File: config.mk
export PLATFORM = ihp-sg13g2
export DESIGN_NAME = x_in_conditioner
export DESIGN_NICKNAME = d
export VERILOG_FILES = /design/src/rtl/x_in_pkg.sv /design/src/rtl/x_in_sync_chain.sv /design/src/rtl/x_in_conditioner.sv
export SDC_FILE = /design/constraint.sdc
export NUM_CORES = 1
export LEC_CHECK = 0
export BUFFER_PORTS_ARGS = -buffer_cell sg13g2_buf_1
export CAP_MARGIN = 5
export CELL_PAD_IN_SITES_DETAIL_PLACEMENT = 1
export CELL_PAD_IN_SITES_GLOBAL_PLACEMENT = 1
export CORE_AREA = 18 18 81 84
export CTS_CLUSTER_DIAMETER = 150
export CTS_CLUSTER_SIZE = 4
export DETAILED_ROUTE_END_ITERATION = 16
export DIE_AREA = 0 0 99 102
export GPL_TIMING_DRIVEN = 0
export MAX_ROUTING_LAYER = Metal4
export PLACE_DENSITY_LB_ADDON = 0.15
export SKIP_LAST_GASP = 1
export SLEW_MARGIN = 15
export SYNTH_ARGS = -nofsm -noshare
export SYNTH_HDL_FRONTEND = slang
export SYNTH_SLANG_ARGS = --single-unit
File: constraint.sdc
create_clock -name clk_i -period 0.8 [get_ports clk_i]
set_input_delay 0 -clock clk_i [delete_from_list [all_inputs] [get_ports clk_i]]
set_output_delay 0 -clock clk_i [all_outputs]
set_load 0.01 [all_outputs]
File: src/rtl/x_in_pkg.sv
// Shared definitions for the switch-input conditioner: debounce state
// encoding and default synchronizer/debounce depths.
package x_in_pkg;

  typedef enum logic {
    ST_STABLE = 1'b0,
    ST_CHECK  = 1'b1
  } db_state_e;

  localparam int SYNC_STAGES_DEF = 2;
  localparam int DB_CYCLES_DEF   = 4;

endpackage

File: src/rtl/x_in_sync_chain.sv
// N-flop synchronizer for a single asynchronous level; only the last stage
// is exported so nothing downstream can see a possibly metastable flop.
module sync_chain
  import x_in_pkg::*;
#(
  parameter int   N       = SYNC_STAGES_DEF,
  parameter logic RST_VAL = 1'b0
) (
  input  logic clk_i,
  input  logic rst_i,
  input  logic d_i,
  output logic q_o
);

  logic [N-1:0] sync_q;
  logic [N-1:0] sync_d;

  assign sync_d = {sync_q[N-2:0], d_i};

  always_ff @(posedge clk_i or negedge rst_i) begin
    if (!rst_i) begin
      sync_q <= {N{RST_VAL}};
    end else begin
      sync_q <= sync_d;
    end
  end

  assign q_o = sync_q[N-1];

endmodule

File: src/rtl/x_in_conditioner.sv
// Raw switch input -> synchronized, debounced level plus one-cycle rise/fall
// strobes; feeds the sequence-detector FSM's x_i.
//
// state     | meaning
// ----------+--------------------------------------------------------------
// ST_STABLE | synchronized input agrees with x_o; nothing to qualify
// ST_CHECK  | input disagrees with x_o; counting consecutive mismatch cycles
module x_in_conditioner
  import x_in_pkg::*;
#(
  parameter int   SYNC_STAGES = SYNC_STAGES_DEF,
  parameter int   DB_CYCLES   = DB_CYCLES_DEF,
  parameter int   CNT_W       = 3,
  parameter logic RST_VAL     = 1'b0
) (
  input  logic clk_i,
  input  logic rst_i,
  input  logic raw_i,
  output logic x_o,
  output logic rise_o,
  output logic fall_o
);

  localparam logic [CNT_W-1:0] CNT_LAST = CNT_W'(DB_CYCLES - 1);
  localparam logic [CNT_W-1:0] CNT_ONE  = CNT_W'(1);

  logic s_q;

  db_state_e        state_q, state_d;
  logic [CNT_W-1:0] cnt_q, cnt_d;
  logic             x_q, x_d;
  logic             rise_q, rise_d;
  logic             fall_q, fall_d;

  sync_chain #(
    .N       (SYNC_STAGES),
    .RST_VAL (RST_VAL)
  ) u_sync (
    .clk_i (clk_i),
    .rst_i (rst_i),
    .d_i   (raw_i),
    .q_o   (s_q)
  );

  always_ff @(posedge clk_i or negedge rst_i) begin
    if (!rst_i) begin
      state_q <= ST_STABLE;
      cnt_q   <= '0;
      x_q     <= RST_VAL;
      rise_q  <= 1'b0;
      fall_q  <= 1'b0;
    end else begin
      state_q <= state_d;
      cnt_q   <= cnt_d;
      x_q     <= x_d;
      rise_q  <= rise_d;
      fall_q  <= fall_d;
    end
  end

  // Any agreement during qualification drops back to ST_STABLE, so a later
  // mismatch always restarts the count at one.
  always_comb begin
    state_d = state_q;
    cnt_d   = '0;
    x_d     = x_q;
    rise_d  = 1'b0;
    fall_d  = 1'b0;
    unique case (state_q)
      ST_STABLE: begin
        if (s_q != x_q) begin
          state_d = ST_CHECK;
          cnt_d   = CNT_ONE;
        end
      end
      ST_CHECK: begin
        if (s_q == x_q) begin
          state_d = ST_STABLE;
        end else if (cnt_q == CNT_LAST) begin
          state_d = ST_STABLE;
          x_d     = ~x_q;
          rise_d  = ~x_q;
          fall_d  = x_q;
        end else begin
          cnt_d = cnt_q + CNT_ONE;
        end
      end
      default: begin
        state_d = ST_STABLE;
      end
    endcase
  end

  assign x_o    = x_q;
  assign rise_o = rise_q;
  assign fall_o = fall_q;

endmodule

== Yosys cells after proc, flatten, opt, wreduce, memory -nomap -nowiden ==
Cells that the tools add are included.

* Add/sub/neg operators: 1
* Bitwise gates (word level): 3
* Muxes and demuxes: 14
* Equality and inequality tests: 3
* Reductions and logical operators: 1

{| class="wikitable"
|+ Operator list
! kind !! count
|-
| $mux 1 || 10
|-
| $mux 3 || 2
|-
| $pmux 3 s2 || 1
|-
| $add 3x1->3 const B || 1
|-
| $eq 3x2->1 const B || 1
|-
| $not 1->1 || 3
|-
| $reduce_and 3->1 || 1
|-
| $pmux 1 s2 || 1
|-
| $eq 1x1->1 || 1
|-
| $ne 1x1->1 || 1
|}

* Bits of input ports: 3
* Register bits: 9
* Output and inout bits: 3
* Logic and storage cells: 28

== Depth between registers and ports, before layout ==
Gate-level depths: netlist of the first run.

* Depth after elaboration: 4
* Depth in mapped cells: 3
* Mapped depth without buffers: 3

== By module ==
Synthesis of the first run repeated with hierarchy kept, for this count alone.

* Cells, all modules: 24
* Area, all modules: 596.9 sq um

{| class="wikitable"
|+ Modules (own cells, without submodules)
! module !! instances !! area an instance (sq um) !! cells an instance !! sequential area each (sq um)
|-
| x_in_conditioner || 1 || 499.0 || 22 || 342.9
|-
| sync_chain || 1 || 98.0 || 2 || 98.0
|}

== Worst setup path before layout of the first run ==
No wires, ideal clock.

* Path type: flip-flop to flip-flop
* From: reg cnt_q[2]
* To: reg x_q (netlist: x_o)
* Buffers on the path: 0
* Required time: 0.681 ns
* Setup slack: 0.135 ns
* Data arrival time: 0.547 ns
* Stages on the path, launching flop included: 4
* Clock period less this slack: 0.665 ns
* Setup time: 0.119 ns
* Path through: dfrbpq_1 -> inv_4 -> nand4_1 -> mux2_1

* Longest elaborated chain between the ends: 2

{| class="wikitable"
|+ RTL lines
! what !! RTL line !! text
|-
| from (decl) || x_in_conditioner.sv:30 || <nowiki>logic [CNT_W-1:0] cnt_q, cnt_d;</nowiki>
|-
| from (signal assigned) || x_in_conditioner.sv:54 || <nowiki>cnt_q <= cnt_d;</nowiki>
|-
| $eq 3x2->1 || x_in_conditioner.sv:79 || <nowiki>end else if (cnt_q == CNT_LAST) begin</nowiki>
|-
| $reduce_and 3->1 (no line) || -- ||
|-
| to (signal assigned) || x_in_conditioner.sv:49 || <nowiki>x_q <= RST_VAL;</nowiki>
|-
| to (signal assigned) || x_in_conditioner.sv:55 || <nowiki>x_q <= x_d;</nowiki>
|-
| to (decl) || x_in_conditioner.sv:31 || <nowiki>logic x_q, x_d;</nowiki>
|}

No other way between the ends.
A chain may end at the register's enable or synchronous reset.

== Worst setup path after layout of the first run ==
* From: reg x_q (netlist: x_o)
* To: reg cnt_q[1]

* Longest elaborated chain between the ends: 3

{| class="wikitable"
|+ RTL lines
! what !! RTL line !! text
|-
| $eq 1x1->1 || x_in_conditioner.sv:77 || <nowiki>if (s_q == x_q) begin</nowiki>
|-
| $mux 3 || x_in_conditioner.sv:77 ||
|-
| $pmux 3 s2 || x_in_conditioner.sv:69 || <nowiki>unique case (state_q)</nowiki>
|-
| named net cnt_d[1] || x_in_conditioner.sv:30 ||
|}

The timed path passes the listed nets, and every way through them passes these cells.

==> results of run 1 <==
## cells in the mapped netlist, drive strengths merged
| library cell | number | area share |
|---|---|---|
| inv | 4 | 0.046 |
| and2 | 1 | 0.015 |
| dfrbpq | 9 | 0.74 |
| xor2 | 2 | 0.049 |
| nor3 | 2 | 0.030 |
| nand4 | 1 | 0.018 |
| and3 | 2 | 0.043 |
| mux2 | 1 | 0.030 |
| a21oi | 2 | 0.030 |
## worst max-delay path by stage
stage | endpoint | slack (ns) | depth (start not counted)
floorplan | x_o$_DFFE_PN0P_ | 0.13 | 3
global placement | x_o$_DFFE_PN0P_ | 0.05 | 2
detailed placement | x_o$_DFFE_PN0P_ | 0.008 | 2
CTS | cnt_q[1]$_DFF_PN0_ | 0.08 | 2
global route | cnt_q[1]$_DFF_PN0_ | 0.01 | 2
finish | cnt_q[1]$_DFF_PN0_ | 0.1 | 2
## cell families after synthesis
| kind of cell | synth area share |
|---|---|
| buffers and inverters | 0.0456 |
| muxes | 0.0304 |
| and+or+nand+nor | 0.106 |
| DFF | 0.739 |
| AOI/OAI and AO/OA | 0.0304 |
| xor gates and xnor gates | 0.0486 |
## routing by layer
layer | part of all wire | global-route usage
Metal2 | 0.50 | 0.0343
Metal5 | 0 | -
Metal3 | 0.49 | 0.0253
Metal4 | 0.0082 | 0
## final cells by class
class | instances | area, um^2
sequential | 9 | 441
fill | 305 | 3310
clock buffer | 3 | 27.2
multi-input combinational | 11 | 129
clock inverter | 1 | 5.44
inverter | 4 | 27.2
timing repair buffer | 8 | 74.4
## power breakdown
group	switching (W)	internal, W
registers	0.0000614	0.000742
logic	0.0000650	0.0000775
clock network	0.0000951	0.0000781
total	0.000221	0.000898
## worst max-delay path, stage by stage, from the launching register on
cell,delay [ns]
dfrbpq_1,0.23
xor2_1,0.20
and3_1,0.16
## registers in the layout, indices dropped and copies added, names as in the netlist
signal,flops
rise_o,1
cnt_q,3
state_q,1
fall_o,1
u_sync.sync_q,2
x_o,1
## what timing repair did
item | in CTS | in global routing
setup buffers | 1 | 0
setup endpoints to repair | 1 | 0
resized for setup | 0 | 0
hold endpoints to repair | 1 | 0
hold buffers | 1 | 0
## metrics by stage
step / std cells / setup slack [ns]
global route: 36 / 0.0136
detailed placement: 30 / 0.00770
finish: 36 / 0.0988
CTS: 36 / 0.0794
floorplan: 24 / 0.135
global placement: 29 / 0.0460
==> insert_results.sql, run 1 <==
INSERT INTO impl_metrics (metric_group, metric, value, unit) VALUES
('status', 'status', 'complete, no violations', ''),
('timing', 'hold_slack', '0.00979', 'ns'),
('drt', 'drc', '0', ''),
('setup_path', 'critPathMaxFanout', '5', ''),
('floorplanning', 'core-area', '4010', 'um^2'),
('timing', 'fanout_violations', '0', ''),
('setup_path', 'timing.reg2reg.setup_slack', '0.1', 'ns'),
('grt', 'aggregate_global_route_resource_usage', '0.0203', ''),
('floorplanning', 'ioPinCount', '6', ''),
('clock_network', 'cts-buffers-inserted', '3', ''),
('setup_path', 'reg2reg_to', 'cnt_q[1]$_DFF_PN0_', ''),
('setup_path', 'reg_to_reg_startpoint', 'x_o$_DFFE_PN0P_', ''),
('logic_synthesis', 'synth.avg_cell_area', '24.9', 'um^2'),
('pwr', 'vdd.ir_drop.worst', '0.00319', 'V'),
('cells_and_area', 'final_common_cell', 'dfrbpq_1', ''),
('grt', 'wire_length_of_the_first_global_routing_pass', '1.43', 'mm'),
('logic_synthesis', 'syn-cell-area', '597', 'um^2'),
('timing', 'grt_setup_unrepaired', 'no', ''),
('timing', 'period_needed', '0.701', 'ns'),
('timing', 'worstMarginPinSlew', '0.231', 'ns'),
('clock_network', 'clockRootBuffer', 'buf_2', ''),
('setup_path', 'worst_ep_required_time', '0.84', 'ns'),
('placement', 'dp_hpwl', '622', 'um'),
('drt', 'metal4_length', '7', 'um'),
('drt', 'via_per_inst', '5.69', ''),
('logic_synthesis', 'post_synth_inst_count', '24', ''),
('timing', 'maximum_operating_frequency', '1430', 'MHz'),
('clock_network', 'clock_sinks', '9', ''),
('timing', 'maxSlewHeadroom', '0.908', ''),
('placement', 'postPlaceCellArea', '640', 'um^2'),
('floorplanning', 'initial_core_util', '0.149', ''),
('drt', 'first_pass_iters', '4', ''),
('floorplanning', 'design.die.area', '10100', 'um^2'),
('floorplanning', 'tap-cell-count', '0', ''),
('timing', 'max_slew_violation_total_from_the_final_report', '0', ''),
('timing', 'fin_skew', '0.00101', 'ns'),
('cells_and_area', 'layout.cells.most_common_list', '9 x dfrbpq_1, 6 x buf_1, 4 x inv_1, 3 x buf_2', ''),
('floorplanning', 'floorplan.die.height', '102', 'um'),
('grt', 'grt_overflow_total', '0', ''),
('timing', 'finalSetupViolCount', '0', ''),
('placement', 'globalplace.congestion', '0.567', ''),
('cells_and_area', 'antenna_cells', '0', ''),
('setup_path', 'critPathLaunch', 'x_o$_DFFE_PN0P_', ''),
('drt', 'route.detailed.wl_per_inst', '23.8', 'um'),
('cells_and_area', 'area_growth_from_synthesis_to_final_layout', '17.9', '%'),
('clock_network', 'cts_clk_pin_slew_worst_paths', '0.05', 'ns'),
('setup_path', 'critical_path.startpoint_type', 'flip-flop', ''),
('logic_synthesis', 'synthesis.nets', '27', ''),
('logic_synthesis', 'synthesis.yosys.warnings', '1', ''),
('job', 'total_of_max_cap_violations', '0', ''),
('cells_and_area', 'nets', '40', ''),
('setup_path', 'reg2reg_depth', '2', ''),
('clock_network', 'htree_levels', '1', ''),
('placement', 'port-buffer-count', '5', ''),
('timing', 'setup_total_negative_slack', '0', 'ns'),
('drt', 'final_wl', '855', 'um'),
('cells_and_area', 'stdcell_area', '704', 'um^2'),
('drt', 'vias_post_dr', '205', ''),
('drt', 'metal2Wirelength', '431', 'um'),
('logic_synthesis', 'yosysSeqAreaShare', '0.739', ''),
('floorplanning', 'width_of_the_die', '99', 'um'),
('timing', 'fin_crit_sh', '0.877', ''),
('cells_and_area', 'drive_gt1_frac', '0.139', ''),
('pwr', 'total_leakage_power', '205', 'nW'),
('clock_network', 'max-clock-path-buffers', '2', ''),
('drt', 'drtAntennaViolNets', '0', ''),
('logic_synthesis', 'yosys_register_bits', '9', ''),
('clock_network', 'cts_tree', 'done', ''),
('drt', 'metal3RoutedLength', '417', 'um'),
('pwr', 'fin_total_pwr', '0.00112', 'W'),
('cells_and_area', 'finish.utilization', '0.176', ''),
('grt', 'grt_max_degree', '9', ''),
('setup_path', 'worstSetupPathType', 'flip-flop to flip-flop', ''),
('setup_path', 'end_kind', 'flip-flop', ''),
('floorplanning', 'placementRows', '17', ''),
('grt', 'first_global_vias', '237', ''),
('logic_synthesis', 'synth.distinct_cells', '10', ''),
('setup_path', 'worst_path_arrival', '0.74', 'ns'),
('timing', 'hold_viol', '0', ''),
('grt', 'number_of_antenna_violations_at_the_first_check_in_global_routing', '0', ''),
('min_path', 'holdCritPathClass', 'input port to asynchronous set/reset pin', ''),
('clock_network', 'worstSkewPairLatency', '0.16', 'ns'),
('drt', 'drt-initial-drc-count', '7', ''),
('pwr', 'cellPowerDensity', '1590', 'nW/um^2');
Power figures use the tool's default switching activity.
==> run 2: changes to the inputs <==
- MAX_ROUTING_LAYER: Metal4 -> not set
==> insert_results.sql, run 2 (synthesis results as in run 1) <==
INSERT INTO impl_metrics (metric_group, metric, value, unit) VALUES
('status', 'status', 'complete, no violations', ''),
('setup_path', 'reg2reg_depth', '2', ''),
('setup_path', 'crit_slowest_cell', 'dfrbpq_1', ''),
('floorplanning', 'initial_core_util', '0.149', ''),
('setup_path', 'worst_ep_required_time', '0.84', 'ns'),
('drt', 'route.detailed.wl_per_inst', '23.8', 'um'),
('clock_network', 'cts_resized', '0', ''),
('cells_and_area', 'multi_input_area', '129', 'um^2'),
('clock_network', 'cts-buffers-inserted', '3', ''),
('cells_and_area', 'registers_with_the_highest_flip_flop_counts', 'cnt_q (3), u_sync.sync_q (2)', ''),
('clock_network', 'clockRootBuffer', 'buf_2', ''),
('timing', 'worstMarginPinSlew', '0.231', 'ns'),
('timing', 'maxSlewHeadroom', '0.908', ''),
('setup_path', 'reg2reg_to', 'cnt_q[1]$_DFF_PN0_', ''),
('grt', 'grt_max_degree', '9', ''),
('grt', 'grt_overflow_total', '0', ''),
('setup_path', 'worstSetupPathType', 'flip-flop to flip-flop', ''),
('setup_path', 'critPathMaxFanout', '5', ''),
('placement', 'port-buffer-count', '5', ''),
('timing', 'grt_setup_unrepaired', 'no', ''),
('cells_and_area', 'largest_reg_flops', '3', ''),
('cells_and_area', 'area_growth_from_synthesis_to_final_layout', '17.9', '%'),
('timing', 'finalSetupViolCount', '0', ''),
('timing', 'hold_viol', '0', ''),
('timing', 'fin_crit_sh', '0.876', ''),
('timing', 'hold_slack', '0.0105', 'ns'),
('floorplanning', 'placementRows', '17', ''),
('setup_path', 'worst_path_arrival', '0.74', 'ns'),
('clock_network', 'htree_levels', '1', ''),
('cells_and_area', 'layout.cells.most_common_list', '9 x dfrbpq_1, 6 x buf_1, 4 x inv_1, 3 x buf_2', ''),
('timing', 'period_needed', '0.701', 'ns'),
('placement', 'dp_hpwl', '622', 'um'),
('drt', 'first_pass_iters', '4', ''),
('drt', 'via_per_inst', '5.75', ''),
('timing', 'maximum_operating_frequency', '1430', 'MHz'),
('drt', 'final_wl', '855', 'um'),
('cells_and_area', 'layout.filler_cells', '305', ''),
('drt', 'vias_post_dr', '207', ''),
('cells_and_area', 'nets', '40', ''),
('clock_network', 'cts_tree', 'done', ''),
('grt', 'first_global_vias', '235', ''),
('cells_and_area', 'final_common_cell', 'dfrbpq_1', ''),
('placement', 'pre_cts_slack', '0.00770', 'ns'),
('clock_network', 'worstSkewPairLatency', '0.16', 'ns'),
('job', 'total_of_max_cap_violations', '0', ''),
('pwr', 'vdd.ir_drop.worst', '0.00320', 'V'),
('cells_and_area', 'layout.area.seq', '441', 'um^2'),
('timing', 'setup_total_negative_slack', '0', 'ns'),
('min_path', 'holdCritPathClass', 'input port to asynchronous set/reset pin', ''),
('setup_path', 'end_kind', 'flip-flop', ''),
('cells_and_area', 'regMostFlops', 'cnt_q', ''),
('timing', 'fin_skew', '0.00246', 'ns'),
('setup_path', 'max_stage_delay', '0.23', 'ns'),
('floorplanning', 'width_of_the_die', '99', 'um'),
('placement', 'globalplace.congestion', '0.460', ''),
('floorplanning', 'ioPinCount', '6', ''),
('cells_and_area', 'drive_gt1_frac', '0.139', ''),
('clock_network', 'max-clock-path-buffers', '2', ''),
('cells_and_area', 'antenna_cells', '0', ''),
('floorplanning', 'core-area', '4010', 'um^2'),
('floorplanning', 'tap-cell-count', '0', ''),
('pwr', 'cellPowerDensity', '1590', 'nW/um^2'),
('timing', 'max_slew_violation_total_from_the_final_report', '0', ''),
('floorplanning', 'floorplan.die.height', '102', 'um'),
('clock_network', 'cts_clk_pin_slew_worst_paths', '0.05', 'ns'),
('grt', 'wire_length_of_the_first_global_routing_pass', '1.43', 'mm'),
('floorplanning', 'design.die.area', '10100', 'um^2'),
('clock_network', 'clock_sinks', '9', ''),
('grt', 'aggregate_global_route_resource_usage', '0.0147', ''),
('grt', 'number_of_antenna_violations_at_the_first_check_in_global_routing', '0', ''),
('setup_path', 'ordered_cell_list_for_the_critical_path', 'xor2_1, and3_1', ''),
('drt', 'drt-initial-drc-count', '7', ''),
('drt', 'drtAntennaViolNets', '0', ''),
('setup_path', 'reg_to_reg_startpoint', 'x_o$_DFFE_PN0P_', ''),
('timing', 'setup_ws', '0.0992', 'ns'),
('setup_path', 'critical_path.startpoint_type', 'flip-flop', ''),
('drt', 'drc', '0', ''),
('pwr', 'total_leakage_power', '205', 'nW'),
('setup_path', 'timing.reg2reg.setup_slack', '0.1', 'ns'),
('timing', 'fanout_violations', '0', '');
run 2: timing repair:
action	in CTS	in global routing
setup endpoints to repair	1	0
hold buffers	1	0
setup buffers	1	0
endpoints found under the hold margin	1	0
run 2: layer usage:
layer | GRT usage | vias up | wire (um)
Metal5 | 0 | - | 0
Metal4 | 0 | 0 | 7
Metal3 | 0.0253 | 2 | 420
Metal2 | 0.0343 | 94 | 427
Metal1 | - | 111 | -
run 2: worst max-delay path by stage:
stage,start,end,slack (ns),cells past startpoint
final,x_o$_DFFE_PN0P_,cnt_q[1]$_DFF_PN0_,0.1,2
after global routing,x_o$_DFFE_PN0P_,cnt_q[1]$_DFF_PN0_,0.01,2
after global placement,cnt_q[0]$_DFF_PN0_,x_o$_DFFE_PN0P_,0.05,2
after detailed placement,cnt_q[0]$_DFF_PN0_,x_o$_DFFE_PN0P_,0.008,2
after CTS,x_o$_DFFE_PN0P_,cnt_q[1]$_DFF_PN0_,0.08,2
after floorplan,cnt_q[2]$_DFF_PN0_,x_o$_DFFE_PN0P_,0.13,3
run 2: area by class of cell:
type | instances | share of cell area
flip-flops and latches | 9 | 0.626
multi-input cells | 11 | 0.183
repair buffers | 8 | 0.106
clock buffers | 3 | 0.0387
inverters | 4 | 0.0387
clock inverters | 1 | 0.00773
run 2: power by group:
part | switching [W] | total (W) | internal (W)
Combinational | 0.0000647 | 0.000142 | 0.0000775
Clock | 0.0000929 | 0.000171 | 0.0000781
Sequential | 0.0000615 | 0.000804 | 0.000743
run 2: worst max-delay path: cells and delay by family (launching register included):
| family | cells | cell delay [ns] |
|---|---|---|
| flip-flops | 1 | 0.23 |
| AND/OR/NAND/NOR | 1 | 0.16 |
| XOR/XNOR | 1 | 0.20 |
run 2: metrics by stage:
| step | utilization | area, um^2 | power (W) | instances |
|---|---|---|---|---|
| after floorplan | - | 597 | 0.000892 | 24 |
| after global placement | 0.158 | 633 | 0.000934 | 29 |
| after global routing | 0.176 | 704 | 0.00119 | 36 |
| after detailed placement | 0.160 | 640 | 0.000948 | 30 |
| final | 0.176 | 704 | 0.00112 | 36 |
| after CTS | 0.176 | 704 | 0.00113 | 36 |
==> run 3: changes to the inputs <==
- HOLD_SLACK_MARGIN: not set -> 0.12
- SYNTH_HIERARCHICAL: not set -> 1
==> insert_results.sql, run 3 <==
INSERT INTO impl_metrics (metric_group, metric, value, unit) VALUES
('clock_network', 'cts-buffers-inserted', '3', ''),
('logic_synthesis', 'synth_largest_area_cell', 'dfrbpq_1', ''),
('placement', 'pre_cts_slack', '0.0163', 'ns'),
('cells_and_area', 'registers_with_the_highest_flip_flop_counts', 'cnt_q (3), u_sync/sync_q (2)', ''),
('drt', 'final_wl', '876', 'um'),
('cells_and_area', 'nets', '41', ''),
('floorplanning', 'placementRows', '17', ''),
('timing', 'worstMarginPinSlew', '0.223', 'ns'),
('placement', 'globalplace.congestion', '0.463', ''),
('clock_network', 'cts_clk_pin_slew_worst_paths', '0.06', 'ns'),
('floorplanning', 'width_of_the_die', '99', 'um'),
('cells_and_area', 'antenna_cells', '0', ''),
('timing', 'fanout_violations', '0', ''),
('cells_and_area', 'final_common_cell', 'dfrbpq_1', ''),
('logic_synthesis', 'yosysTopAreaCellShare', '0.739', ''),
('logic_synthesis', 'synth_commonest_cells', '9 x dfrbpq_1, 3 x inv_1', ''),
('floorplanning', 'core-area', '4010', 'um^2'),
('drt', 'drc', '0', ''),
('cells_and_area', 'drive_gt1_frac', '0.135', ''),
('drt', 'metal3RoutedLength', '445', 'um'),
('drt', 'vias_post_dr', '205', ''),
('setup_path', 'end_kind', 'flip-flop', ''),
('logic_synthesis', 'synthTopCellsByArea', 'dfrbpq_1 74%, xor2_1 4.9%, and3_1 4.3%', ''),
('logic_synthesis', 'synth.distinct_cells', '10', ''),
('placement', 'port-buffer-count', '5', ''),
('drt', 'drtAntennaViolNets', '0', ''),
('grt', 'aggregate_global_route_resource_usage', '0.0156', ''),
('logic_synthesis', 'synthesis.nets', '27', ''),
('cells_and_area', 'layout.filler_cells', '300', ''),
('setup_path', 'timing.reg2reg.setup_slack', '0.1', 'ns'),
('timing', 'maximum_operating_frequency', '1430', 'MHz'),
('cells_and_area', 'layout.cells.most_common_list', '9 x dfrbpq_1, 6 x buf_1, 4 x inv_1, 3 x buf_2', ''),
('placement', 'dp_hpwl', '660', 'um'),
('grt', 'wire_length_of_the_first_global_routing_pass', '1.48', 'mm'),
('setup_path', 'max_stage_delay', '0.23', 'ns'),
('grt', 'grt_max_degree', '9', ''),
('grt', 'grt_overflow_total', '0', ''),
('clock_network', 'clock_sinks', '9', ''),
('floorplanning', 'design.die.area', '10100', 'um^2'),
('timing', 'setup_ws', '0.0996', 'ns'),
('cells_and_area', 'regMostFlops', 'cnt_q', ''),
('cells_and_area', 'area_growth_from_synthesis_to_final_layout', '20.7', '%'),
('cells_and_area', 'multi_input_area', '129', 'um^2'),
('floorplanning', 'ioPinCount', '6', ''),
('setup_path', 'cp_num_buf_inv', '1', ''),
('floorplanning', 'tap-cell-count', '0', ''),
('timing', 'max_slew_violation_total_from_the_final_report', '0', ''),
('timing', 'maxSlewHeadroom', '0.911', ''),
('timing', 'hold_viol', '0', ''),
('setup_path', 'crit_slowest_cell', 'dfrbpq_1', ''),
('cells_and_area', 'finish.utilization', '0.180', ''),
('logic_synthesis', 'syn-cell-area', '597', 'um^2'),
('setup_path', 'worstSetupPathType', 'flip-flop to flip-flop', ''),
('logic_synthesis', 'yosys.cell_count.top_type', 'dfrbpq_1', ''),
('status', 'status', 'complete, no violations', ''),
('pwr', 'total_leakage_power', '205', 'nW'),
('timing', 'grt_setup_unrepaired', 'no', ''),
('timing', 'fin_crit_sh', '0.876', ''),
('clock_network', 'htree_levels', '1', ''),
('logic_synthesis', 'synthesis.yosys.warnings', '4', ''),
('setup_path', 'worst_ep_required_time', '0.85', 'ns'),
('setup_path', 'critical_path.startpoint_type', 'flip-flop', ''),
('drt', 'via_per_inst', '5.54', ''),
('setup_path', 'critPathMaxFanout', '4', ''),
('logic_synthesis', 'yosysSeqAreaShare', '0.739', ''),
('setup_path', 'ordered_cell_list_for_the_critical_path', 'nand4_1, buf_4, mux2_1', ''),
('clock_network', 'worstSkewPairLatency', '0.16', 'ns'),
('timing', 'fin_skew', '0.000568', 'ns'),
('timing', 'setup_total_negative_slack', '0', 'ns'),
('logic_synthesis', 'synth-main-ff-cell', 'dfrbpq_1', ''),
('clock_network', 'clockRootBuffer', 'buf_2', ''),
('grt', 'first_global_vias', '249', ''),
('cells_and_area', 'layout.area.seq', '441', 'um^2'),
('logic_synthesis', 'post_synth_inst_count', '24', ''),
('job', 'total_of_max_cap_violations', '0', ''),
('drt', 'route.detailed.wl_per_inst', '23.7', 'um'),
('clock_network', 'max-clock-path-buffers', '2', ''),
('logic_synthesis', 'synth.avg_cell_area', '24.9', 'um^2'),
('clock_network', 'cts_resized', '0', ''),
('timing', 'finalSetupViolCount', '0', ''),
('floorplanning', 'floorplan.die.height', '102', 'um'),
('drt', 'metal4_length', '0', 'um'),
('timing', 'period_needed', '0.700', 'ns'),
('drt', 'drt-initial-drc-count', '8', ''),
('setup_path', 'path_delay_family', 'flip-flops', ''),
('cells_and_area', 'largest_reg_flops', '3', ''),
('clock_network', 'cts_tree', 'done', ''),
('min_path', 'holdCritPathClass', 'flip-flop to flip-flop', ''),
('setup_path', 'worst_path_arrival', '0.75', 'ns'),
('drt', 'metal2Wirelength', '431', 'um'),
('pwr', 'cellPowerDensity', '1560', 'nW/um^2'),
('drt', 'first_pass_iters', '3', ''),
('floorplanning', 'initial_core_util', '0.149', ''),
('logic_synthesis', 'yosys_register_bits', '9', ''),
('grt', 'number_of_antenna_violations_at_the_first_check_in_global_routing', '0', ''),
('pwr', 'vdd.ir_drop.worst', '0.00504', 'V');
[run 3: changes by cell type in the layout (fill, tap and decap cells not counted)]
cell,previous run,this run
dlygate4sd3_1,1,2
[run 3: where the power goes]
| part | internal [W] | switching (W) | total [W] |
|---|---|---|---|
| logic | 0.0000809 | 0.0000615 | 0.000142 |
| registers | 0.000742 | 0.0000631 | 0.000805 |
| clock network | 0.0000783 | 0.000100 | 0.000179 |
| total | 0.000901 | 0.000225 | 0.00113 |
[run 3: final timing paths]
kind,start,to,cells past startpoint
max,cnt_q[0]$_DFF_PN0_,x_o$_DFFE_PN0P_,3
min,u_sync/sync_q[0]$_DFF_PN0_,u_sync/sync_q[1]$_DFF_PN0_,0
max reg2reg,cnt_q[0]$_DFF_PN0_,x_o$_DFFE_PN0P_,3
min reg2reg,u_sync/sync_q[0]$_DFF_PN0_,u_sync/sync_q[1]$_DFF_PN0_,0
max in group asynchronous,rst_i,state_q$_DFF_PN0_,3
min in group asynchronous,rst_i,rise_o$_DFF_PN0_,2
[run 3: what timing repair did]
action | CTS | global route
endpoints found under the hold margin | 2 | 0
setup buffers | 1 | 0
setup endpoints to repair | 2 | 0
hold buffers | 2 | 0
[run 3: metrics by stage]
step                cell area [um^2]  std cells  hold slack (ns)  total power (W)
finish                           720         37            0.202          0.00113
global route                     720         37            0.213          0.00118
CTS                              720         37            0.203          0.00113
detailed placement               640         30           0.0849         0.000946
global placement                 633         29           0.0892         0.000935
floorplan                        597         24           0.0322         0.000893
[run 3: cells by family (layout without fill, tap and decap cells)]
family / count (synthesis) / in the layout / synth area share
buffers and inverters: 4 / 17 / 0.0456
AOI/OAI and AO/OA: 2 / 2 / 0.0304
DFF: 9 / 9 / 0.739
muxes: 1 / 1 / 0.0304
and+or+nand+nor: 6 / 6 / 0.106
xor gates and xnor gates: 2 / 2 / 0.0486
[run 3: worst register-to-register path, stage delays in order (launching register included)]
cell and delay [ns]:
dfrbpq_1 0.23, nand4_1 0.11, buf_4 0.12, mux2_1 0.13
[run 3: routing by layer]
metal | GRT usage | vias to the layer above | share of wire
Metal5 | 0 | - | 0
Metal4 | 0 | 0 | 0
Metal3 | 0.0264 | 0 | 0.51
Metal2 | 0.0371 | 91 | 0.49
Metal1 | - | 114 | -
[run 3: final cells by class]
class | instances | share of cell area
sequential | 9 | 0.612
multi-input combinational | 11 | 0.179
timing repair buffer | 9 | 0.126
clock buffer | 3 | 0.0378
inverter | 4 | 0.0378
clock inverter | 1 | 0.00756
